**src/rtl/fir_pkg.sv**
```systemverilog
// Shared types and constants for the time-multiplexed FIR tap scheduler.
// Latency: n/a (declarations only).
// Backpressure: n/a (declarations only).
package fir_pkg;

  localparam int DW     = 16;
  localparam int QSHIFT = 15;

  typedef enum logic [1:0] {
    IDLE = 2'd0,
    ACC  = 2'd1,
    OUT  = 2'd2
  } state_t;

endpackage

```
**src/rtl/fir_tap_scheduler_if.sv**
```systemverilog
// Sample, result and coefficient-config signals of the FIR tap scheduler.
// Latency: n/a (wires only).
// Backpressure: valid/ready on both the sample and the result side.
interface fir_tap_scheduler_if #(
  parameter int NTAPS = 8
) ();
  import fir_pkg::*;

  localparam int AW = (NTAPS > 1) ? $clog2(NTAPS) : 1;

  logic          cfg_we;
  logic [AW-1:0] cfg_addr;
  logic [DW-1:0] cfg_data;
  logic          in_valid;
  logic          in_ready;
  logic [DW-1:0] in_data;
  logic          out_valid;
  logic          out_ready;
  logic [DW-1:0] out_data;
  logic          ovf;
  logic          busy;

  modport master (
    output cfg_we, cfg_addr, cfg_data, in_valid, in_data, out_ready,
    input  in_ready, out_valid, out_data, ovf, busy
  );

  modport slave (
    input  cfg_we, cfg_addr, cfg_data, in_valid, in_data, out_ready,
    output in_ready, out_valid, out_data, ovf, busy
  );

endinterface

```
**src/rtl/fir_tap_scheduler_rca_16bit.sv**
```systemverilog
// rca_16bit: plain 16-bit ripple-carry adder, the shared accumulate adder.
// Latency: combinational.
// Backpressure: none.
module rca_16bit (
  input  logic [15:0] a,
  input  logic [15:0] b,
  input  logic        c,
  output logic [15:0] sum,
  output logic        cout
);

  logic [16:0] cy;

  assign cy[0] = c;

  for (genvar i = 0; i < 16; i++) begin : g_bit
    assign sum[i]  = a[i] ^ b[i] ^ cy[i];
    assign cy[i+1] = (a[i] & b[i]) | (cy[i] & (a[i] ^ b[i]));
  end

  assign cout = cy[16];

endmodule

```
**src/rtl/fir_tap_scheduler.sv**
```systemverilog
// Time-multiplexed FIR: one sample per accept, NTAPS accumulate cycles on one adder.
// Latency: accept in cycle T, out_valid from T+NTAPS+1; min sample interval NTAPS+2.
// Backpressure: result held in OUT until out_ready; no sample accepted outside IDLE.
// Optional: define FIR_ACC_SAT_EN to saturate the accumulator on overflow instead of wrapping.
module fir_tap_scheduler
  import fir_pkg::*;
#(
  parameter int NTAPS = 8
) (
  input  logic                 clk,
  input  logic                 rst_n,
  fir_tap_scheduler_if.slave   bus
);

  localparam int AW = (NTAPS > 1) ? $clog2(NTAPS) : 1;

  state_t               state_q, state_d;
  logic signed [DW-1:0] x_q    [NTAPS];
  logic signed [DW-1:0] coef_q [NTAPS];
  logic signed [DW-1:0] acc_q;
  logic        [AW-1:0] idx_q;
  logic                 ovf_q;

  logic                   accept;
  logic                   acc_step;
  logic                   cfg_wr;
  logic signed [2*DW-1:0] prod;
  logic signed [DW-1:0]   term;
  logic        [DW-1:0]   sum;
  logic                   add_cout_unused;
  logic                   add_ovf;
  logic signed [DW-1:0]   acc_next;

  // Single shared accumulate adder; carry-in tied low, carry-out not needed.
  rca_16bit u_acc_add (
    .a    (acc_q),
    .b    (term),
    .c    (1'b0),
    .sum  (sum),
    .cout (add_cout_unused)
  );

  // Multiply the current tap, rescale Q2.30 back to Q1.15, and resolve overflow.
  always_comb begin
    prod     = x_q[idx_q] * coef_q[idx_q];
    term     = DW'(prod >>> QSHIFT);
    add_ovf  = (acc_q[DW-1] == term[DW-1]) && (sum[DW-1] != acc_q[DW-1]);
`ifdef FIR_ACC_SAT_EN
    if (add_ovf) begin
      acc_next = acc_q[DW-1] ? 16'sh8000 : 16'sh7FFF;
    end else begin
      acc_next = $signed(sum);
    end
`else
    acc_next = $signed(sum);
`endif
  end

  // Next-state and control decode for IDLE -> ACC -> OUT.
  always_comb begin
    state_d  = state_q;
    accept   = 1'b0;
    acc_step = 1'b0;
    cfg_wr   = bus.cfg_we && (state_q == IDLE) && (int'(bus.cfg_addr) < NTAPS);
    case (state_q)
      IDLE: begin
        if (bus.in_valid) begin
          accept  = 1'b1;
          state_d = ACC;
        end
      end
      ACC: begin
        acc_step = 1'b1;
        if (idx_q == AW'(NTAPS - 1)) state_d = OUT;
      end
      OUT: begin
        if (bus.out_ready) state_d = IDLE;
      end
      default: state_d = IDLE;
    endcase
  end

  // State register; reset discards any partial or pending result.
  always_ff @(posedge clk or negedge rst_n) begin
    if (!rst_n) state_q <= IDLE;
    else        state_q <= state_d;
  end

  // Coefficient file, delay line and accumulator; the delay line moves only on accept.
  always_ff @(posedge clk or negedge rst_n) begin
    if (!rst_n) begin
      for (int k = 0; k < NTAPS; k++) begin
        x_q[k]    <= '0;
        coef_q[k] <= '0;
      end
      acc_q <= '0;
      idx_q <= '0;
      ovf_q <= 1'b0;
    end else begin
      if (cfg_wr) coef_q[bus.cfg_addr] <= $signed(bus.cfg_data);
      if (accept) begin
        x_q[0] <= $signed(bus.in_data);
        for (int k = 1; k < NTAPS; k++) x_q[k] <= x_q[k-1];
        acc_q <= '0;
        idx_q <= '0;
        ovf_q <= 1'b0;
      end else if (acc_step) begin
        acc_q <= acc_next;
        idx_q <= idx_q + 1'b1;
        ovf_q <= ovf_q | add_ovf;
      end
    end
  end

  assign bus.in_ready  = (state_q == IDLE);
  assign bus.out_valid = (state_q == OUT);
  assign bus.busy      = (state_q != IDLE);
  assign bus.out_data  = acc_q;
  assign bus.ovf       = ovf_q;

endmodule

```
**src/flat_wrapper.sv**
```systemverilog
// flat-port wrapper written by rule: the top's interface ports become plain ports
module fir_tap_scheduler_flat import fir_pkg::*;
#(
  parameter int NTAPS = 8
)
  (clk, rst_n, bus_cfg_we, bus_cfg_addr, bus_cfg_data, bus_in_valid, bus_in_data, bus_out_ready, bus_in_ready, bus_out_valid, bus_out_data, bus_ovf, bus_busy);
  fir_tap_scheduler_if #(.NTAPS(NTAPS)) bus_i ();
  input  logic clk;
  input  logic rst_n;
  input wire logic [$bits(bus_i.cfg_we)-1:0] bus_cfg_we;
  input wire logic [$bits(bus_i.cfg_addr)-1:0] bus_cfg_addr;
  input wire logic [$bits(bus_i.cfg_data)-1:0] bus_cfg_data;
  input wire logic [$bits(bus_i.in_valid)-1:0] bus_in_valid;
  input wire logic [$bits(bus_i.in_data)-1:0] bus_in_data;
  input wire logic [$bits(bus_i.out_ready)-1:0] bus_out_ready;
  output wire logic [$bits(bus_i.in_ready)-1:0] bus_in_ready;
  output wire logic [$bits(bus_i.out_valid)-1:0] bus_out_valid;
  output wire logic [$bits(bus_i.out_data)-1:0] bus_out_data;
  output wire logic [$bits(bus_i.ovf)-1:0] bus_ovf;
  output wire logic [$bits(bus_i.busy)-1:0] bus_busy;
  assign bus_i.cfg_we = bus_cfg_we;
  assign bus_i.cfg_addr = bus_cfg_addr;
  assign bus_i.cfg_data = bus_cfg_data;
  assign bus_i.in_valid = bus_in_valid;
  assign bus_i.in_data = bus_in_data;
  assign bus_i.out_ready = bus_out_ready;
  assign bus_in_ready = bus_i.in_ready;
  assign bus_out_valid = bus_i.out_valid;
  assign bus_out_data = bus_i.out_data;
  assign bus_ovf = bus_i.ovf;
  assign bus_busy = bus_i.busy;
  fir_tap_scheduler #(.NTAPS(NTAPS)) u_core (.clk(clk), .rst_n(rst_n), .bus(bus_i));
endmodule
```
**config.mk**
```make
export PLATFORM = ihp-sg13g2
export DESIGN_NAME = fir_tap_scheduler_flat
export DESIGN_NICKNAME = d
export VERILOG_FILES = /design/src/rtl/fir_pkg.sv /design/src/rtl/fir_tap_scheduler_if.sv /design/src/rtl/fir_tap_scheduler_rca_16bit.sv /design/src/rtl/fir_tap_scheduler.sv /design/src/flat_wrapper.sv
export SDC_FILE = /design/constraint.sdc
export NUM_CORES = 1
export LEC_CHECK = 0
export ABC_AREA = 1
export BUFFER_PORTS_ARGS = -buffer_cell sg13g2_buf_2
export CORE_MARGIN = 25
export CORE_UTILIZATION = 50
export CTS_BUF_LIST = sg13g2_buf_16
export CTS_CLUSTER_DIAMETER = 100
export DETAILED_ROUTE_END_ITERATION = 8
export GPL_ROUTABILITY_DRIVEN = 0
export HOLD_SLACK_MARGIN = 0.05
export PLACE_DENSITY = 0.75
export SYNTH_ARGS = -nofsm -noshare
export SYNTH_HDL_FRONTEND = slang
export SYNTH_SLANG_ARGS = --single-unit
```
**constraint.sdc**
```tcl
create_clock -name clk -period 5 [get_ports clk]
set_clock_uncertainty 0.1 [all_clocks]
set_input_delay 0.25 -clock clk [delete_from_list [all_inputs] [get_ports clk]]
set_output_delay 0.25 -clock clk [all_outputs]
set_load 0.05 [all_outputs]
```
**ihp-sg13g2_excerpts/config.mk**
```make
# Some lines of ihp-sg13g2/config.mk
# A value set with ?= is a default, which the design's own settings replace.
export DONT_USE_CELLS += \
sg13g2_lgcp_1 \
sg13g2_sighold \
sg13g2_slgcp_1 \
sg13g2_dfrbp_2
export CORE_MARGIN ?= 17.5
export PLACE_DENSITY ?= 0.65
export MIN_ROUTING_LAYER    ?= Metal2
export MAX_ROUTING_LAYER    ?= Metal5
```
**ihp-sg13g2_excerpts/tech.lef**
```lef
# Some lines of ihp-sg13g2/lef/sg13g2_tech.lef
LAYER Metal1
  TYPE ROUTING ;
  DIRECTION HORIZONTAL ;
  PITCH 0.42 ;
  WIDTH 0.16 ;
END Metal1
LAYER Metal2
  TYPE ROUTING ;
  DIRECTION VERTICAL ;
  PITCH 0.48 ;
  WIDTH 0.20 ;
END Metal2
LAYER Metal3
  TYPE ROUTING ;
  DIRECTION HORIZONTAL ;
  PITCH 0.42 ;
  WIDTH 0.20 ;
END Metal3
LAYER Metal4
  TYPE ROUTING ;
  DIRECTION VERTICAL ;
  PITCH 0.48 ;
  WIDTH 0.20 ;
END Metal4
LAYER Metal5
  TYPE ROUTING ;
  DIRECTION HORIZONTAL ;
  PITCH 0.42 ;
  WIDTH 0.20 ;
END Metal5
# Some lines of ihp-sg13g2/lef/sg13g2_stdcell.lef
SITE CoreSite
  CLASS CORE ;
  SIZE 0.48 BY 3.78 ;
END CoreSite
```
**ihp-sg13g2_excerpts/setRC.tcl**
```tcl
# Some lines of ihp-sg13g2/setRC.tcl
# kohm/um and pF/um, for estimates until the routed wires are extracted.
set_layer_rc -layer Metal2 -resistance 2.53519E-03 -capacitance 1.69121E-04
set_layer_rc -layer Metal3 -resistance 1.54329E-03 -capacitance 1.82832E-04
set_layer_rc -layer Metal4 -resistance 6.31424E-04 -capacitance 1.66454E-04
set_layer_rc -layer Metal5 -resistance 6.84051E-04 -capacitance 8.57431E-05
set_wire_rc -signal -resistance 2.07259E-03 -capacitance 1.73072E-04
set_wire_rc -clock -resistance 2.48603E-03 -capacitance 1.44812E-04
```
**ihp-sg13g2_excerpts/cells.lib**
```liberty
/* Parts of the Liberty data used for synthesis and timing (excerpt, values as in the source).
   Cells: for some kinds of gate, the type with the most total area after synthesis of run 1. Some
   cells of the worst setup path after synthesis of run 1 are included. Some of that path's arcs
   have their delay table, with only the index points near the path's slews and loads. Where several
   tables fit an arc's edges, the slowest sets its delay; tables that set no delay on this path are
   left out. Other cells, attributes and tables are omitted. */
/* ihp-sg13g2/lib/sg13g2_stdcell_typ_1p20V_25C.lib */
library (sg13g2_stdcell_typ_1p20V_25C) {
  delay_model : table_lookup;
  capacitive_load_unit (1,pf);
  leakage_power_unit : "1pW";
  time_unit : "1ns";
  voltage_unit : "1V";
  nom_temperature : 25;
  nom_voltage : 1.2;
  operating_conditions (sg13g2_stdcell_typ_1p20V_25C) {
    process : 1;
    temperature : 25;
    voltage : 1.2;
  }
  lu_table_template (TIMING_DELAY_7x7ds1) {
    variable_1 : input_net_transition;
    variable_2 : total_output_net_capacitance;
  }
  cell (sg13g2_a21oi_1) {
    area : 9.072;
    pin (Y) {
      direction : "output";
      function : "!((A1*A2)+B1)";
      timing () {
        related_pin : "A2";
        timing_sense : negative_unate;
        timing_type : combinational;
        cell_rise (TIMING_DELAY_7x7ds1) {
          index_1 ("0.0186, 0.0966");
          index_2 ("0.001, 0.0234");
          values ( \
            "0.0549455, 0.186451", \
            "0.0831245, 0.219637" \
          );
        }
      }
    }
    pin (A1) {
      direction : "input";
      capacitance : 0.00301392;
      rise_capacitance : 0.00298592;
      fall_capacitance : 0.00304192;
    }
    pin (A2) {
      direction : "input";
      capacitance : 0.00304949;
      rise_capacitance : 0.00309582;
      fall_capacitance : 0.00300316;
    }
    pin (B1) {
      direction : "input";
      capacitance : 0.00287829;
      rise_capacitance : 0.0029488;
      fall_capacitance : 0.00280779;
    }
  }
  cell (sg13g2_and2_1) {
    area : 9.072;
    pin (X) {
      direction : "output";
      function : "(A*B)";
      timing () {
        related_pin : "B";
        timing_sense : positive_unate;
        timing_type : combinational;
        cell_fall (TIMING_DELAY_7x7ds1) {
          index_1 ("0.0186, 0.0966, 0.174");
          index_2 ("0.001, 0.0234");
          values ( \
            "0.0614448, 0.117965", \
            "0.0973659, 0.155017", \
            "0.120862, 0.179861" \
          );
        }
      }
    }
    pin (A) {
      direction : "input";
      capacitance : 0.00254256;
      rise_capacitance : 0.00254437;
      fall_capacitance : 0.00254074;
    }
    pin (B) {
      direction : "input";
      capacitance : 0.00253612;
      rise_capacitance : 0.0025895;
      fall_capacitance : 0.00248274;
    }
  }
  cell (sg13g2_buf_8) {
    area : 23.5872;
    pin (X) {
      direction : "output";
      function : "A";
      timing () {
        related_pin : "A";
        timing_sense : positive_unate;
        timing_type : combinational;
        cell_fall (TIMING_DELAY_7x7ds1) {
          index_1 ("0.0186, 0.0966");
          index_2 ("0.001, 0.1872, 0.312");
          values ( \
            "0.0630408, 0.128584, 0.164302", \
            "0.100198, 0.166951, 0.202729" \
          );
        }
      }
    }
    pin (A) {
      direction : "input";
      capacitance : 0.00856578;
      rise_capacitance : 0.00870885;
      fall_capacitance : 0.00842272;
    }
  }
  cell (sg13g2_dfrbpq_1) {
    area : 48.9888;
    cell_leakage_power : 510.516;
    pin (Q) {
      direction : "output";
      function : "IQ";
      timing () {
        related_pin : "CLK";
        timing_sense : non_unate;
        timing_type : rising_edge;
        cell_fall (TIMING_DELAY_7x7ds1) {
          index_1 ("0.0186, 0.0966, 0.174");
          index_2 ("0.001, 0.0234");
          values ( \
            "0.154285, 0.209118", \
            "0.191894, 0.246853", \
            "0.217177, 0.272107" \
          );
        }
      }
    }
    pin (CLK) {
      direction : "input";
      capacitance : 0.00276968;
      rise_capacitance : 0.00296935;
      fall_capacitance : 0.00253673;
    }
    pin (D) {
      direction : "input";
      capacitance : 0.00141962;
      rise_capacitance : 0.00140953;
      fall_capacitance : 0.00142972;
    }
    pin (RESET_B) {
      direction : "input";
      capacitance : 0.00508666;
      rise_capacitance : 0.00509659;
      fall_capacitance : 0.00507838;
    }
    ff (IQ,IQN) {
      clear : "RESET_B'";
      clocked_on : "CLK";
      next_state : "D";
    }
  }
  cell (sg13g2_nand2_1) {
    area : 7.2576;
    cell_leakage_power : 81.2456;
    pin (Y) {
      direction : "output";
      function : "!(A*B)";
    }
    pin (A) {
      direction : "input";
      capacitance : 0.00288593;
      rise_capacitance : 0.00292764;
      fall_capacitance : 0.00284422;
    }
    pin (B) {
      direction : "input";
      capacitance : 0.00297812;
      rise_capacitance : 0.00309603;
      fall_capacitance : 0.0028602;
    }
  }
  cell (sg13g2_nand2_2) {
    area : 10.8864;
    pin (Y) {
      direction : "output";
      function : "!(A*B)";
      timing () {
        related_pin : "A";
        timing_sense : negative_unate;
        timing_type : combinational;
        cell_fall (TIMING_DELAY_7x7ds1) {
          index_1 ("0.0186, 0.0966");
          index_2 ("0.001, 0.0468, 0.078");
          values ( \
            "0.027759, 0.128487, 0.194985", \
            "0.0486642, 0.169885, 0.237191" \
          );
        }
      }
    }
    pin (A) {
      direction : "input";
      capacitance : 0.00559162;
      rise_capacitance : 0.00568422;
      fall_capacitance : 0.00549903;
    }
    pin (B) {
      direction : "input";
      capacitance : 0.00571313;
      rise_capacitance : 0.00595231;
      fall_capacitance : 0.00547395;
    }
  }
  cell (sg13g2_nand3_1) {
    area : 9.072;
    pin (Y) {
      direction : "output";
      function : "!(A*B*C)";
      timing () {
        related_pin : "A";
        timing_sense : negative_unate;
        timing_type : combinational;
        cell_fall (TIMING_DELAY_7x7ds1) {
          index_1 ("0.0186, 0.0966");
          index_2 ("0.001, 0.0234");
          values ( \
            "0.0439296, 0.180243", \
            "0.0694206, 0.217081" \
          );
        }
      }
    }
    pin (A) {
      direction : "input";
      capacitance : 0.00287977;
      rise_capacitance : 0.00291574;
      fall_capacitance : 0.0028438;
    }
    pin (B) {
      direction : "input";
      capacitance : 0.00300949;
      rise_capacitance : 0.00311491;
      fall_capacitance : 0.00290407;
    }
    pin (C) {
      direction : "input";
      capacitance : 0.00297917;
      rise_capacitance : 0.00310025;
      fall_capacitance : 0.00285809;
    }
  }
  cell (sg13g2_o21ai_1) {
    area : 9.072;
    cell_leakage_power : 126.64;
    pin (Y) {
      direction : "output";
      function : "!((A1+A2)*B1)";
      timing () {
        related_pin : "B1";
        timing_sense : negative_unate;
        timing_type : combinational;
        when : "(!A1 * A2)";
        cell_fall (TIMING_DELAY_7x7ds1) {
          index_1 ("0.0186, 0.0966, 0.174");
          index_2 ("0.001, 0.0234");
          values ( \
            "0.0305325, 0.125421", \
            "0.0513187, 0.164905", \
            "0.0623565, 0.198658" \
          );
        }
      }
    }
    pin (A1) {
      direction : "input";
      capacitance : 0.00337155;
      rise_capacitance : 0.00346418;
      fall_capacitance : 0.00327892;
    }
    pin (A2) {
      direction : "input";
      capacitance : 0.0033406;
      rise_capacitance : 0.00352754;
      fall_capacitance : 0.00315366;
    }
    pin (B1) {
      direction : "input";
      capacitance : 0.00320963;
      rise_capacitance : 0.00329962;
      fall_capacitance : 0.00311964;
    }
  }
  cell (sg13g2_xor2_1) {
    area : 14.5152;
    cell_leakage_power : 184.817;
    pin (X) {
      direction : "output";
      function : "(A^B)";
    }
    pin (A) {
      direction : "input";
      capacitance : 0.00574527;
      rise_capacitance : 0.00581365;
      fall_capacitance : 0.00567688;
    }
    pin (B) {
      direction : "input";
      capacitance : 0.00513561;
      rise_capacitance : 0.00521677;
      fall_capacitance : 0.00505445;
    }
  }
}
```
# Use of the excerpt's cells after synthesis of run 1
# synth_cell_usage
cell,n,area_um2
dfrbpq_1,278,13618.9
nand2_1,645,4681.2
xor2_1,282,4093.3
o21ai_1,293,2658.1
nand3_1,190,1723.7
a21oi_1,168,1524.1
nand2_2,100,1088.6
and2_1,111,1007.0
buf_8,26,613.3
other types (25),1435,14427.5
total,3528,45435.6

# Slew, load and delay along the worst setup path after synthesis of run 1
# No wires, ideal clock.
# synth_path_start
kind,reg-to-reg
launch_clock_arrival_ns,0.0000
# synth_arcs
cell,arc,edges,in_slew_ns,fanout,load_pF,arc_delay_ns
dfrbpq_1,CLK -> Q,rise -> fall,0.0000,1,0.0168,0.1839
buf_16,A -> X,fall -> fall,0.0597,8,0.0625,0.0937
buf_16,A -> X,fall -> fall,0.0288,10,0.0434,0.0755
buf_16,A -> X,fall -> fall,0.0244,10,0.0434,0.0734
buf_16,A -> X,fall -> fall,0.0243,10,0.0487,0.0743
buf_16,A -> X,fall -> fall,0.0252,10,0.0468,0.0744
buf_16,A -> X,fall -> fall,0.0249,10,0.0356,0.0723
buf_8,A -> X,fall -> fall,0.0228,10,0.0369,0.0777
buf_8,A -> X,fall -> fall,0.0294,10,0.0312,0.0789
a21oi_1,A2 -> Y,fall -> rise,0.0276,1,0.0033,0.0717
o21ai_1,B1 -> Y,rise -> fall,0.0573,1,0.0025,0.0477
and2_1,B -> X,fall -> fall,0.0363,1,0.0055,0.0810
[... 35 more ...],-,-,-,-,-,-
nand2_2,A -> Y,rise -> fall,0.0450,3,0.0118,0.0603
nand2_2,A -> Y,fall -> rise,0.0516,1,0.0057,0.0361
nand2_2,A -> Y,rise -> fall,0.0388,2,0.0083,0.0502
nand2_2,A -> Y,fall -> rise,0.0416,2,0.0086,0.0381
nand2_2,A -> Y,rise -> fall,0.0450,3,0.0118,0.0603
nand2_2,A -> Y,fall -> rise,0.0516,1,0.0057,0.0361
nand2_2,A -> Y,rise -> fall,0.0388,3,0.0118,0.0582
nand2_2,A -> Y,fall -> rise,0.0512,3,0.0115,0.0457
nand2_2,A -> Y,rise -> fall,0.0480,2,0.0083,0.0530
nand2_2,A -> Y,fall -> rise,0.0443,1,0.0029,0.0296
nand3_1,A -> Y,rise -> fall,0.0243,1,0.0055,0.0733
nand2_2,A -> Y,fall -> rise,0.0729,1,0.0014,0.0341
# synth_capture
arrival_ns,4.4719
required_time_ns,4.7823
slack_ns,0.3104

==> metrics.md, run 1 <==
| Metric | Value |
|---|---|
| Footprint of the multi-input gates | `between 20000 and 30000 µm²` |
| Slew at the pin with the worst max-slew slack | `0.608 ns` |
| Area of the die | `about 120000 µm²` |
| HPWL Detailed | `about 68000 µm` |
| Beginning of the worst register-to-register path | `u_core.idx_q[1]` |
| Worst-case register-to-register setup slack | `-0.33 ns` |
| Minimum setup slack after placement | `-0.191 ns` |
| Largest net degree at the start of global routing | `9` |
| Routed via count | `23900` |
| Path type of the worst min-delay path | `primary input to flip-flop` |
| Number of maximum-capacitance constraint violations | `0` |
| FF/Latch Area | `roughly 14000 µm²` |
| Cell types with the largest area share after synthesis | `sg13g2_dfrbpq_1 (30%), sg13g2_nand2_1 (10%), sg13g2_xor2_1 (9.0%)` |
| Largest stage delay, worst path | `0.25 ns` |
| Required time at the endpoint of the critical path | `between 5 and 6 ns` |
| Fin worst setup slack | `-0.332 ns` |
| CP dominant cell by count | `sg13g2_buf_1` |
| Max-fanout violation count | `0` |
| Total number of placement rows | `between 70 and 80` |
| Final critical path time including I/O delays and setup | `5.33 ns` |
| Remaining antenna violation count after routing | `0` |
| Antenna Cells | `0` |
| Final-stage net count | `4228` |
| Syn nets | `3568` |
| Number of max-slew violations in the final report | `0` |
| TritonCTS Buffers | `47` |
| Residual DRC | `0` |
| Post-Synthesis Cells | `between 3000 and 4000` |
| Final clock period utilization by the worst path | `107%` |
| Placeable core region | `roughly 90000 µm²` |
| Initial antenna violation count | `0` |
| Detailed Routing Iterations Pass 1 | `5` |
| Root cell of the clock tree | `sg13g2_buf_16` |
| Setup violation total in the final timing report | `7` |
| Slowest stage cell on the critical path | `sg13g2_dfrbpq_2` |
| Synthesized flop and latch total | `278` |
| Number of failing hold endpoints at the final stage | `0` |
| Insertion delay to the later sink of the worst-skew pair | `0.28 ns` |
| Die Y | `351 µm` |
| GRT Total Usage | `9.05%` |
| Via/cell ratio | `5.69` |
| Count of buffers from port buffering | `59` |
| Sort of element at the start of the critical path | `flip-flop` |
| Capturing point of the worst reg2reg path | `u_core.bus.out_data[4]` |
| Horizontal extent of the die | `roughly 350 µm` |
| Number of top-level design ports | `60` |
| TritonCTS clock tree | `built` |
| Proportion of netlist area held by the largest area contributor | `30.0%` |
| Worst hold path depth | `3` |
| Slew headroom | `between 70% and 80%` |
| Number of buffers on the longest clock path | `3` |
| Violated checks | `negative setup slack` |
| CTS sink count | `278` |
| Average detailed-routed wire length per instance | `21.5 µm` |
| Area growth, synth to finish | `15.9%` |
| Via count of the first global-routing pass | `22800` |
| Most common library cell in the layout ignoring fill and taps | `sg13g2_nand2_1` |
| Clock slew seen by the registers of the worst setup and hold paths | `0.02 ns` |
| Worst Hold End | `u_core.coef_q[64]` |
| Filler cell count in the final layout | `4879` |
| First-iteration detailed-routing DRC count | `about 1200` |
| Average instance area after synthesis | `~13 µm²` |
| Count of inserted tapcells | `0` |
| Final wirelength | `90000 µm` |
| Crit path capture type | `flip-flop` |
| Max FO, Critical Path | `8` |
| RSZ-0062 raised after global routing | `true` |
| Initial Utilization | `50.6%` |
| Warning count from the yosys run | `1` |
| Global-route wire length before repair | `around 140000 µm` |
| Most used cells in the layout excluding fill and tap cells | `sg13g2_nand2_1 (602), sg13g2_buf_1 (580), sg13g2_nor2_1 (318)` |
| Worst reg2reg path depth | `56` |
| Fraction of final layout cells with drive strength greater than 1 | `13.3%` |
| Critical path class | `flip-flop to flip-flop` |
| Maximum level of the CTS H-tree | `3` |
| Fmax | `188 MHz` |
| Data arrival time of the critical path | `5.38 ns` |
| Worst Hold Launch | `bus_cfg_addr[0]` |
| Overflow after GRT | `0` |
| Share of synthesized area occupied by flip-flops and latches | `30.0%` |
| Summed instance area of the synthesized netlist | `roughly 45000 µm²` |
| Distinct cell type count after synthesis | `34` |
| Biggest area consumer among synthesized cells | `sg13g2_dfrbpq_1` |
| Run status | `finished with violations` |
-- Yosys cell counts, drive strengths merged --
master and number:
nor2 399, xor2 282, nand2b 103, nand2 745, and2 111, nand3 190
nor2b 79, nand4 3, mux2 34, a21o 99, a221oi 13, a21oi 183
inv 288, nand3b 8, xnor2 199, nor3 29, a22oi 17, or2 3
o21ai 293, dfrbpq 278, buf 172
-- layout make-up --
cell class | count | share of cell area, %
Timing Repair Buffer | 783 | 13.5
Multi-Input combinational cell | 2790 | 52.8
Clock inverter | 5 | 0.0654
Clock buffer | 52 | 4.48
Inverter | 288 | 3.23
Sequential cell | 278 | 25.9
-- cells by family (layout without fill, tap and decap cells) --
group,count (synthesis),count (layout),share of synthesized area (%)
flops,278,278,30.0
simple gates,1670,1670,30.4
compound gates,605,605,13.3
xor+xnor,481,481,15.4
buf+inv,460,1128,9.65
mux,34,34,1.36
-- what timing repair did --
action	CTS	global route
endpoints found under the hold margin	17	0
hold buffers	17	0
setup buffers	61	137
pin swaps	58	154
resized for setup	50	136
setup endpoints to repair	5	9
-- stage by stage --
step                setup TNS, ns  area [µm²]  instances  utilization, %  hold WS [ns]
detailed placement         -0.608       47600       3931            53.0         0.179
global placement           -0.164       47600       3931            53.0         0.174
finish                      -1.32       52700       4196            58.6         0.158
CTS                      -0.00730       51000       4066            56.7         0.101
floorplan                       0       45400       3528               -         0.166
global route                -5.52       52700       4196            58.6         0.102
-- worst max-delay path by stage --
stage,slack (ns),to,startpoint
after floorplan,0.31,u_core.bus.ovf,u_core.idx_q[0]
after global placement,-0.08,u_core.bus.ovf,u_core.idx_q[1]
after detailed placement,-0.19,u_core.bus.ovf,u_core.idx_q[1]
after CTS,-0.007,u_core.bus.ovf,u_core.idx_q[1]
after global routing,-0.76,u_core.bus.out_data[4],u_core.idx_q[1]
final,-0.33,u_core.bus.out_data[4],u_core.idx_q[1]
-- layer usage --
layer / GRT usage, % / share of wire [%] / up-vias / wire length (µm)
Metal1: - / - / 12800 / -
Metal2: 21.8 / 52 / 10500 / 47100
Metal3: 14.8 / 43 / 609 / 38800
Metal4: 0.237 / 4.6 / 7 / 4150
Metal5: 0 / 0.043 / - / 39
-- registers in the layout, summed over array words and instances (netlist names) --
| name | cells |
|---|---|
| u_core.idx_q | 3 |
| u_core.x_q | 128 |
| u_core.bus.out_data | 16 |
| u_core.state_q | 2 |
| u_core.coef_q | 128 |
| u_core.bus.ovf | 1 |
-- worst max-delay path, delay by kind of cell, from the launching register on --
kind,cells,cell delay (ns)
xor+xnor,7,1.06
simple gates,26,1.94
flops,1,0.25
compound gates,1,0.08
buf+inv,22,1.76
Power of run 1 is not shown: default switching activity piles up to over one toggle a cycle in this logic, so the estimate is an artifact.
==> run 2, diff against run 1 <==
- ABC_AREA: 1 -> default
==> run 2 against run 1 <==
The flow still finishes with violations (negative setup slack). Global-route usage increased by 1.7 points. Count of clock-buffer cells in the layout decreased by 2. Setup slack got worse by 0.61 ns. Critical path depth decreased by 3. Via count increased by 15%. Die area increased by 7.0%. Final cell count increased by 7.7%. Non-clock buffer count increased by 750. Area after synthesis increased by 8.2%. Flip-flop and latch count unchanged. Core utilization increased by 3.9 points. Critical path type unchanged.
==> metrics.md, run 2 <==
| Metric | Value |
|---|---|
| Clock slew seen by the registers of the worst setup and hold paths | `0.03 ns (about the same)` |
| Synthesized flop and latch total | `278 (unchanged)` |
| RSZ-0062 raised after global routing | `true` |
| Setup violation total in the final timing report | `12 (+5)` |
| TritonCTS Buffers | `45 (-4.3%)` |
| Share of synthesized area occupied by flip-flops and latches | `27.7% (-2.3 points)` |
| Fmax | `168 MHz (-10%)` |
| Sort of element at the start of the critical path | `flip-flop` |
| Maximum level of the CTS H-tree | `3 (unchanged)` |
| Most used cells in the layout excluding fill and tap cells | `sg13g2_buf_1 (1247), sg13g2_nand2_1 (399), sg13g2_xnor2_1 (391)` |
| Final clock period utilization by the worst path | `119% (+12 points)` |
| Biggest area consumer among synthesized cells | `sg13g2_dfrbpq_1` |
| CP Buf/Inv Count | `30 (+36%)` |
| Placement Cell Area | `56500 µm² (+19%)` |
| Violated checks | `negative setup slack` |
| Count of buffers from port buffering | `59 (unchanged)` |
| Initial antenna violation count | `1 (+1)` |
| Detailed Routing Iterations Pass 1 | `5 (unchanged)` |
| Largest stage delay, worst path | `0.26 ns (about the same)` |
| Syn nets | `3279 (-8.1%)` |
| FF/Latch Area | `13600 µm² (about the same)` |
| Antenna Cells | `0 (unchanged)` |
| CTS sink count | `278 (unchanged)` |
| Fin worst setup slack | `-0.939 ns (-0.607 ns)` |
| Number of top-level design ports | `60 (unchanged)` |
| Max-fanout violation count | `0 (unchanged)` |
| Area of the die | `132000 µm² (+7.0%)` |
| Via count of the first global-routing pass | `26100 (+15%)` |
| GRT Total Usage | `10.8% (+1.7 points)` |
| Average detailed-routed wire length per instance | `25.2 µm (+17%)` |
| Required time at the endpoint of the critical path | `5.05 ns (about the same)` |
| Slowest stage cell on the critical path | `sg13g2_mux4_1` |
| Fraction of final layout cells with drive strength greater than 1 | `9.20% (-4.1 points)` |
| Residual DRC | `0 (unchanged)` |
| Top_reg_cell synth | `sg13g2_dfrbpq_1` |
| Routed via count | `27500 (+15%)` |
| Slew headroom | `76.4% (+0.63 points)` |
| Total number of placement rows | `82 (+3.8%)` |
| Final wirelength | `114000 µm (+26%)` |
| Filler cell count in the final layout | `4797 (-1.7%)` |
| TritonCTS clock tree | `built` |
| Max FO, Critical Path | `8 (unchanged)` |
| Area growth, synth to finish | `23.5%` |
| Number of failing hold endpoints at the final stage | `0 (unchanged)` |
| Count of inserted tapcells | `0 (unchanged)` |
| Slew at the pin with the worst max-slew slack | `0.592 ns (-0.0159 ns)` |
| Data arrival time of the critical path | `5.99 ns (+0.61 ns)` |
| Placeable core region | `97000 µm² (+7.9%)` |
| HPWL Detailed | `84400 µm (+23%)` |
| Remaining antenna violation count after routing | `0 (unchanged)` |
| Minimum setup slack after placement | `-0.841 ns (-0.651 ns)` |
| Overflow after GRT | `0 (unchanged)` |
| Average instance area after synthesis | `15.2 µm² (+18%)` |
| Insertion delay to the later sink of the worst-skew pair | `0.29 ns (about the same)` |
| Summed instance area of the synthesized netlist | `49100 µm² (+8.2%)` |
| Warning count from the yosys run | `1 (unchanged)` |
| Cell types with the largest area share after synthesis | `sg13g2_dfrbpq_1 (28%), sg13g2_mux2_1 (12%), sg13g2_xnor2_1 (12%)` |
| Via/cell ratio | `6.07 (+6.7%)` |
| Run status | `finished with violations` |
| Global-route wire length before repair | `175000 µm (+27%)` |
| Total non-filler cell area in the finished layout | `60700 µm² (+15%)` |
| Final critical path time including I/O delays and setup | `5.94 ns (+0.607 ns)` |
| Number of maximum-capacitance constraint violations | `0 (unchanged)` |
| Footprint of the multi-input gates | `31300 µm² (+12%)` |
| Path type of the worst min-delay path | `primary input to asynchronous set/reset pin` |
| Cell family with the largest share of critical-path delay | `buffers and inverters` |
| CP dominant cell by count | `sg13g2_buf_1` |
| Horizontal extent of the die | `364 µm (+3.4%)` |
| Number of buffers on the longest clock path | `3 (unchanged)` |
| Die Y | `364 µm (+3.4%)` |
| Setup_tns | `-7.07 ns (-5.75 ns)` |
| Critical path class | `flip-flop to flip-flop` |
| Proportion of netlist area held by the largest area contributor | `27.7% (-2.3 points)` |
| Root cell of the clock tree | `sg13g2_buf_16` |
| Crit path capture type | `flip-flop` |
| Commonest cells post-synth | `sg13g2_nand2_1 (407), sg13g2_xnor2_1 (391), sg13g2_mux2_1 (321)` |
| Most frequently used cell type in the post-synthesis netlist | `sg13g2_nand2_1` |
| First-iteration detailed-routing DRC count | `2023 (+76%)` |
| Distinct cell type count after synthesis | `42 (+24%)` |
| Post-Synthesis Cells | `3239 (-8.2%)` |
| Most common library cell in the layout ignoring fill and taps | `sg13g2_buf_1` |
| Final-stage net count | `4556 (+7.8%)` |
| Largest net degree at the start of global routing | `9 (unchanged)` |
| Number of max-slew violations in the final report | `0 (unchanged)` |
| Initial Utilization | `50.7% (+0.10 points)` |
| Post-layout util | `62.5% (+3.9 points)` |
-- run 2: cell types whose count changed in the layout (fill, tap and decap cells not counted), sizes merged, moves of 98 or more --
cell	delta
nand2	-315
nor2	-189
buf	+732
inv	-219
xnor2	+192
mux2	+293
nand3	-98
xor2	-143
-- run 2: per-layer routing --
metal	GRT usage (%)	vias up	wire (µm)
Metal1	-	13900	-
Metal2	29.3	12300	62000
Metal3	14.5	1270	41800
Metal4	0.909	2	9950
Metal5	0	-	38
-- run 2: path summary, 6_finish.rpt --
kind	start	endpoint	slack (ns)	depth (start not counted)
max reg2reg	u_core.idx_q[2]	u_core.bus.out_data[4]	-0.94	53
min reg2reg	u_core.bus.ovf	u_core.bus.ovf	0.18	2
min	rst_n	u_core.x_q[124]	0.12	1
max	u_core.idx_q[2]	u_core.bus.out_data[4]	-0.94	53
max in group asynchronous	rst_n	u_core.coef_q[36]	3.26	7
min in group clk	u_core.bus.ovf	u_core.bus.ovf	0.18	2
-- run 2: cell families (layout without fill, tap and decap cells) --
group / Yosys count / in the layout / synth area share, %
and+or+nand+nor: 1083 / 1083 / 18.6
xor gates and xnor gates: 530 / 530 / 15.7
AOI/OAI and AO/OA: 582 / 582 / 12.0
DFF: 278 / 278 / 27.7
muxes: 391 / 391 / 17.1
buffers and inverters: 375 / 1657 / 8.99
-- run 2: timing repair --
item / CTS / global route
resized for setup: 51 / 38
pin swaps: 86 / 51
setup buffers: 120 / 38
endpoints found under the setup margin: 11 / 13
hold endpoints to repair: 84 / 27
hold buffers: 29 / 4
-- run 2: metrics by stage --
step	hold slack [ns]	std cells
final	0.119	4521
after CTS	0.0504	4503
after floorplan	0.199	3239
after global routing	0.0573	4521
after global placement	0.182	4319
after detailed placement	0.178	4319
-- run 2: worst register-to-register path: cells and delay by family (launching register included) --
| family | cells | stage delay (ns) |
|---|---|---|
| buffers and inverters | 30 | 2.40 |
| AOI/OAI and AO/OA | 10 | 1.29 |
| DFF | 1 | 0.22 |
| and+or+nand+nor | 9 | 1.02 |
| muxes | 2 | 0.42 |
| xor gates and xnor gates | 2 | 0.38 |
-- run 2: cell type report --
type | instances | share of cell area [%]
Multi-Input combinational cell | 2586 | 51.6
Sequential cell | 278 | 22.5
Timing Repair Buffer | 1533 | 21.5
Clock buffer | 50 | 3.74
Inverter | 72 | 0.679
Clock inverter | 2 | 0.0299
Power of run 2 is left out for the same reason.
==> run 3, diff against run 2 <==
- BUFFER_PORTS_ARGS: -buffer_cell sg13g2_buf_2 -> -buffer_cell sg13g2_buf_4
==> run 3 against run 2 <==
The run still ends with negative setup slack unresolved. First-iteration DRC count decreased by 4.6%. Hold slack improved by 0.070 ns. Core utilization is 0.65 points higher. Flip-flop and latch count did not move. Routed wire length up 4.4%. Via count grew 2.5%. Highest routed layer unchanged.
==> metrics.md, run 3 (synthesis results as in run 2) <==
| Metric | Value |
|---|---|
| Run status | `finished with violations` |
| Violated checks | `negative setup slack` |
| HPWL Detailed | `84300 µm (-0.14%)` |
| Cell family with the largest share of critical-path delay | `compound AO/OA/AOI/OAI gates` |
| Crit path capture type | `flip-flop` |
| Fmax | `167 MHz (-1.0%)` |
| Largest stage delay, worst path | `0.31 ns (+0.05 ns)` |
| Via count of the first global-routing pass | `26400 (+0.92%)` |
| Overflow after GRT | `0 (unchanged)` |
| Count of inserted tapcells | `0 (unchanged)` |
| Largest net degree at the start of global routing | `9 (unchanged)` |
| Final-stage net count | `4582 (+0.57%)` |
| Data arrival time of the critical path | `6.05 ns (+0.06 ns)` |
| Root cell of the clock tree | `sg13g2_buf_16` |
| Max FO, Critical Path | `8 (unchanged)` |
| Metal3 GRT Util | `14.9% (+0.41 points)` |
| Residual DRC | `0 (unchanged)` |
| Number of failing hold endpoints at the final stage | `0 (unchanged)` |
| Slew headroom | `74.4% (-1.9 points)` |
| Placement Cell Area | `56500 µm² (about the same)` |
| Average detailed-routed wire length per instance | `26.1 µm (+3.8%)` |
| Initial Utilization | `50.7% (unchanged)` |
| Worst reg2reg path depth | `47 (-11%)` |
| Metal4 layer usage reported by global route | `1.30% (+0.39 points)` |
| Worst-case register-to-register setup slack | `-1.0 ns (-0.06 ns)` |
| Fraction of final layout cells with drive strength greater than 1 | `9.68% (+0.48 points)` |
| Area growth, synth to finish | `24.7%` |
| Setup violation total in the final timing report | `12 (unchanged)` |
| Initial antenna violation count | `0 (-1)` |
| CTS sink count | `278 (unchanged)` |
| GRT Total Usage | `11.2% (+0.40 points)` |
| Busiest layer in global routing | `Metal2` |
| Metal2 routing resource usage after global routing | `30.2% (+0.88 points)` |
| Slowest stage cell on the critical path | `sg13g2_a221oi_1` |
| Final clock period utilization by the worst path | `120% (+1.2 points)` |
| Area of the die | `132000 µm² (unchanged)` |
| Path type of the worst min-delay path | `flip-flop to flip-flop` |
| Most common library cell in the layout ignoring fill and taps | `sg13g2_buf_1` |
| Number of buffers on the longest clock path | `3 (unchanged)` |
| Count of buffers from port buffering | `59 (unchanged)` |
| Worst hold path depth | `2` |
| RSZ-0062 raised after global routing | `true` |
| Sort of element at the start of the critical path | `flip-flop` |
| Filler cell count in the final layout | `4768 (-0.60%)` |
| Number of top-level design ports | `60 (unchanged)` |
| TritonCTS Buffers | `45 (unchanged)` |
| Placeable core region | `97000 µm² (unchanged)` |
| Global-route wire length before repair | `180000 µm (+2.7%)` |
| Number of max-slew violations in the final report | `0 (unchanged)` |
| Fin worst setup slack | `-0.999 ns (-0.0599 ns)` |
| Critical path class | `flip-flop to flip-flop` |
| Most used cells in the layout excluding fill and tap cells | `sg13g2_buf_1 (1254), sg13g2_nand2_1 (395), sg13g2_xnor2_1 (391)` |
| First-iteration detailed-routing DRC count | `1930 (-4.6%)` |
| Total stage count of the critical path | `47 (-11%)` |
| Horizontal extent of the die | `364 µm (unchanged)` |
| CP Buf/Inv Count | `15 (-50%)` |
| Total non-filler cell area in the finished layout | `61300 µm² (+1.0%)` |
| Number of maximum-capacitance constraint violations | `0 (unchanged)` |
| Antenna Cells | `0 (unchanged)` |
| Routed via count | `28100 (+2.5%)` |
| Clock slew seen by the registers of the worst setup and hold paths | `0.02 ns (about the same)` |
| Final wirelength | `119000 µm (+4.4%)` |
| Remaining antenna violation count after routing | `0 (unchanged)` |
| Maximum level of the CTS H-tree | `3 (unchanged)` |
| Via/cell ratio | `6.19 (+1.9%)` |
| Total number of placement rows | `82 (unchanged)` |
| TritonCTS clock tree | `built` |
| Die Y | `364 µm (unchanged)` |
| Detailed Routing Iterations Pass 1 | `5 (unchanged)` |
| Slew at the pin with the worst max-slew slack | `0.641 ns (+0.0486 ns)` |
| Final critical path time including I/O delays and setup | `6.00 ns (+0.0599 ns)` |
| Max-fanout violation count | `0 (unchanged)` |
| Required time at the endpoint of the critical path | `5.05 ns (about the same)` |
| Insertion delay to the later sink of the worst-skew pair | `0.29 ns (about the same)` |
[run 3: worst reg2reg max path: cells and delay by family, from the launching register on]
kind	cells	stage delay, ns
muxes	2	0.42
buffers and inverters	15	1.38
DFF	1	0.23
and+or+nand+nor	4	0.43
xor gates and xnor gates	3	0.44
AOI/OAI and AO/OA	23	2.86
[run 3: cell type report]
cell class	count	area [µm²]	area share, %
Sequential cell	278	13600	22.2
Clock buffer	50	2270	3.70
Timing Repair Buffer	1559	13600	22.3
Inverter	72	412	0.672
Clock inverter	2	18.1	0.0296
Multi-Input combinational cell	2586	31300	51.1
[run 3: metal layers]
layer | routed length (µm) | up-vias
Metal2 | 64000 | 12800
Metal3 | 43300 | 1460
Metal1 | - | 13900
Metal4 | 11500 | 14
Metal5 | 84 | -
[run 3: worst paths after layout]
path                                      start                 endpoint
worst max-delay path            u_core.idx_q[2]  u_core.bus.out_data[15]
worst min-delay path             u_core.bus.ovf           u_core.bus.ovf
worst max register to register  u_core.idx_q[2]  u_core.bus.out_data[15]
worst min register to register   u_core.bus.ovf           u_core.bus.ovf
max in group asynchronous                 rst_n        u_core.coef_q[22]
min in group asynchronous                 rst_n   u_core.bus.out_data[0]
[run 3: metrics by stage]
stage	hold WS (ns)	setup TNS (ns)	std cells	utilization [%]	setup WS, ns
5_1_grt	0.208	-13.12	4547	63.2	-1.34
3_3_place_gp	0.180	-3.95	4287	58.3	-0.654
6_report	0.188	-9.10	4547	63.2	-0.999
2_1_floorplan	0.199	-0.343	3239	-	-0.122
3_5_place_dp	0.184	-5.21	4287	58.3	-0.805
4_1_cts	0.0557	-5.98	4514	62.6	-0.624
[run 3: what timing repair did]
item / CTS / global route
setup buffers: 145 / 64
resized for setup: 62 / 54
endpoints found under the setup margin: 10 / 14
endpoints found under the hold margin: 145 / 2
hold buffers: 33 / 1
pin swaps: 103 / 94
Power of run 3 is left out for the same reason.
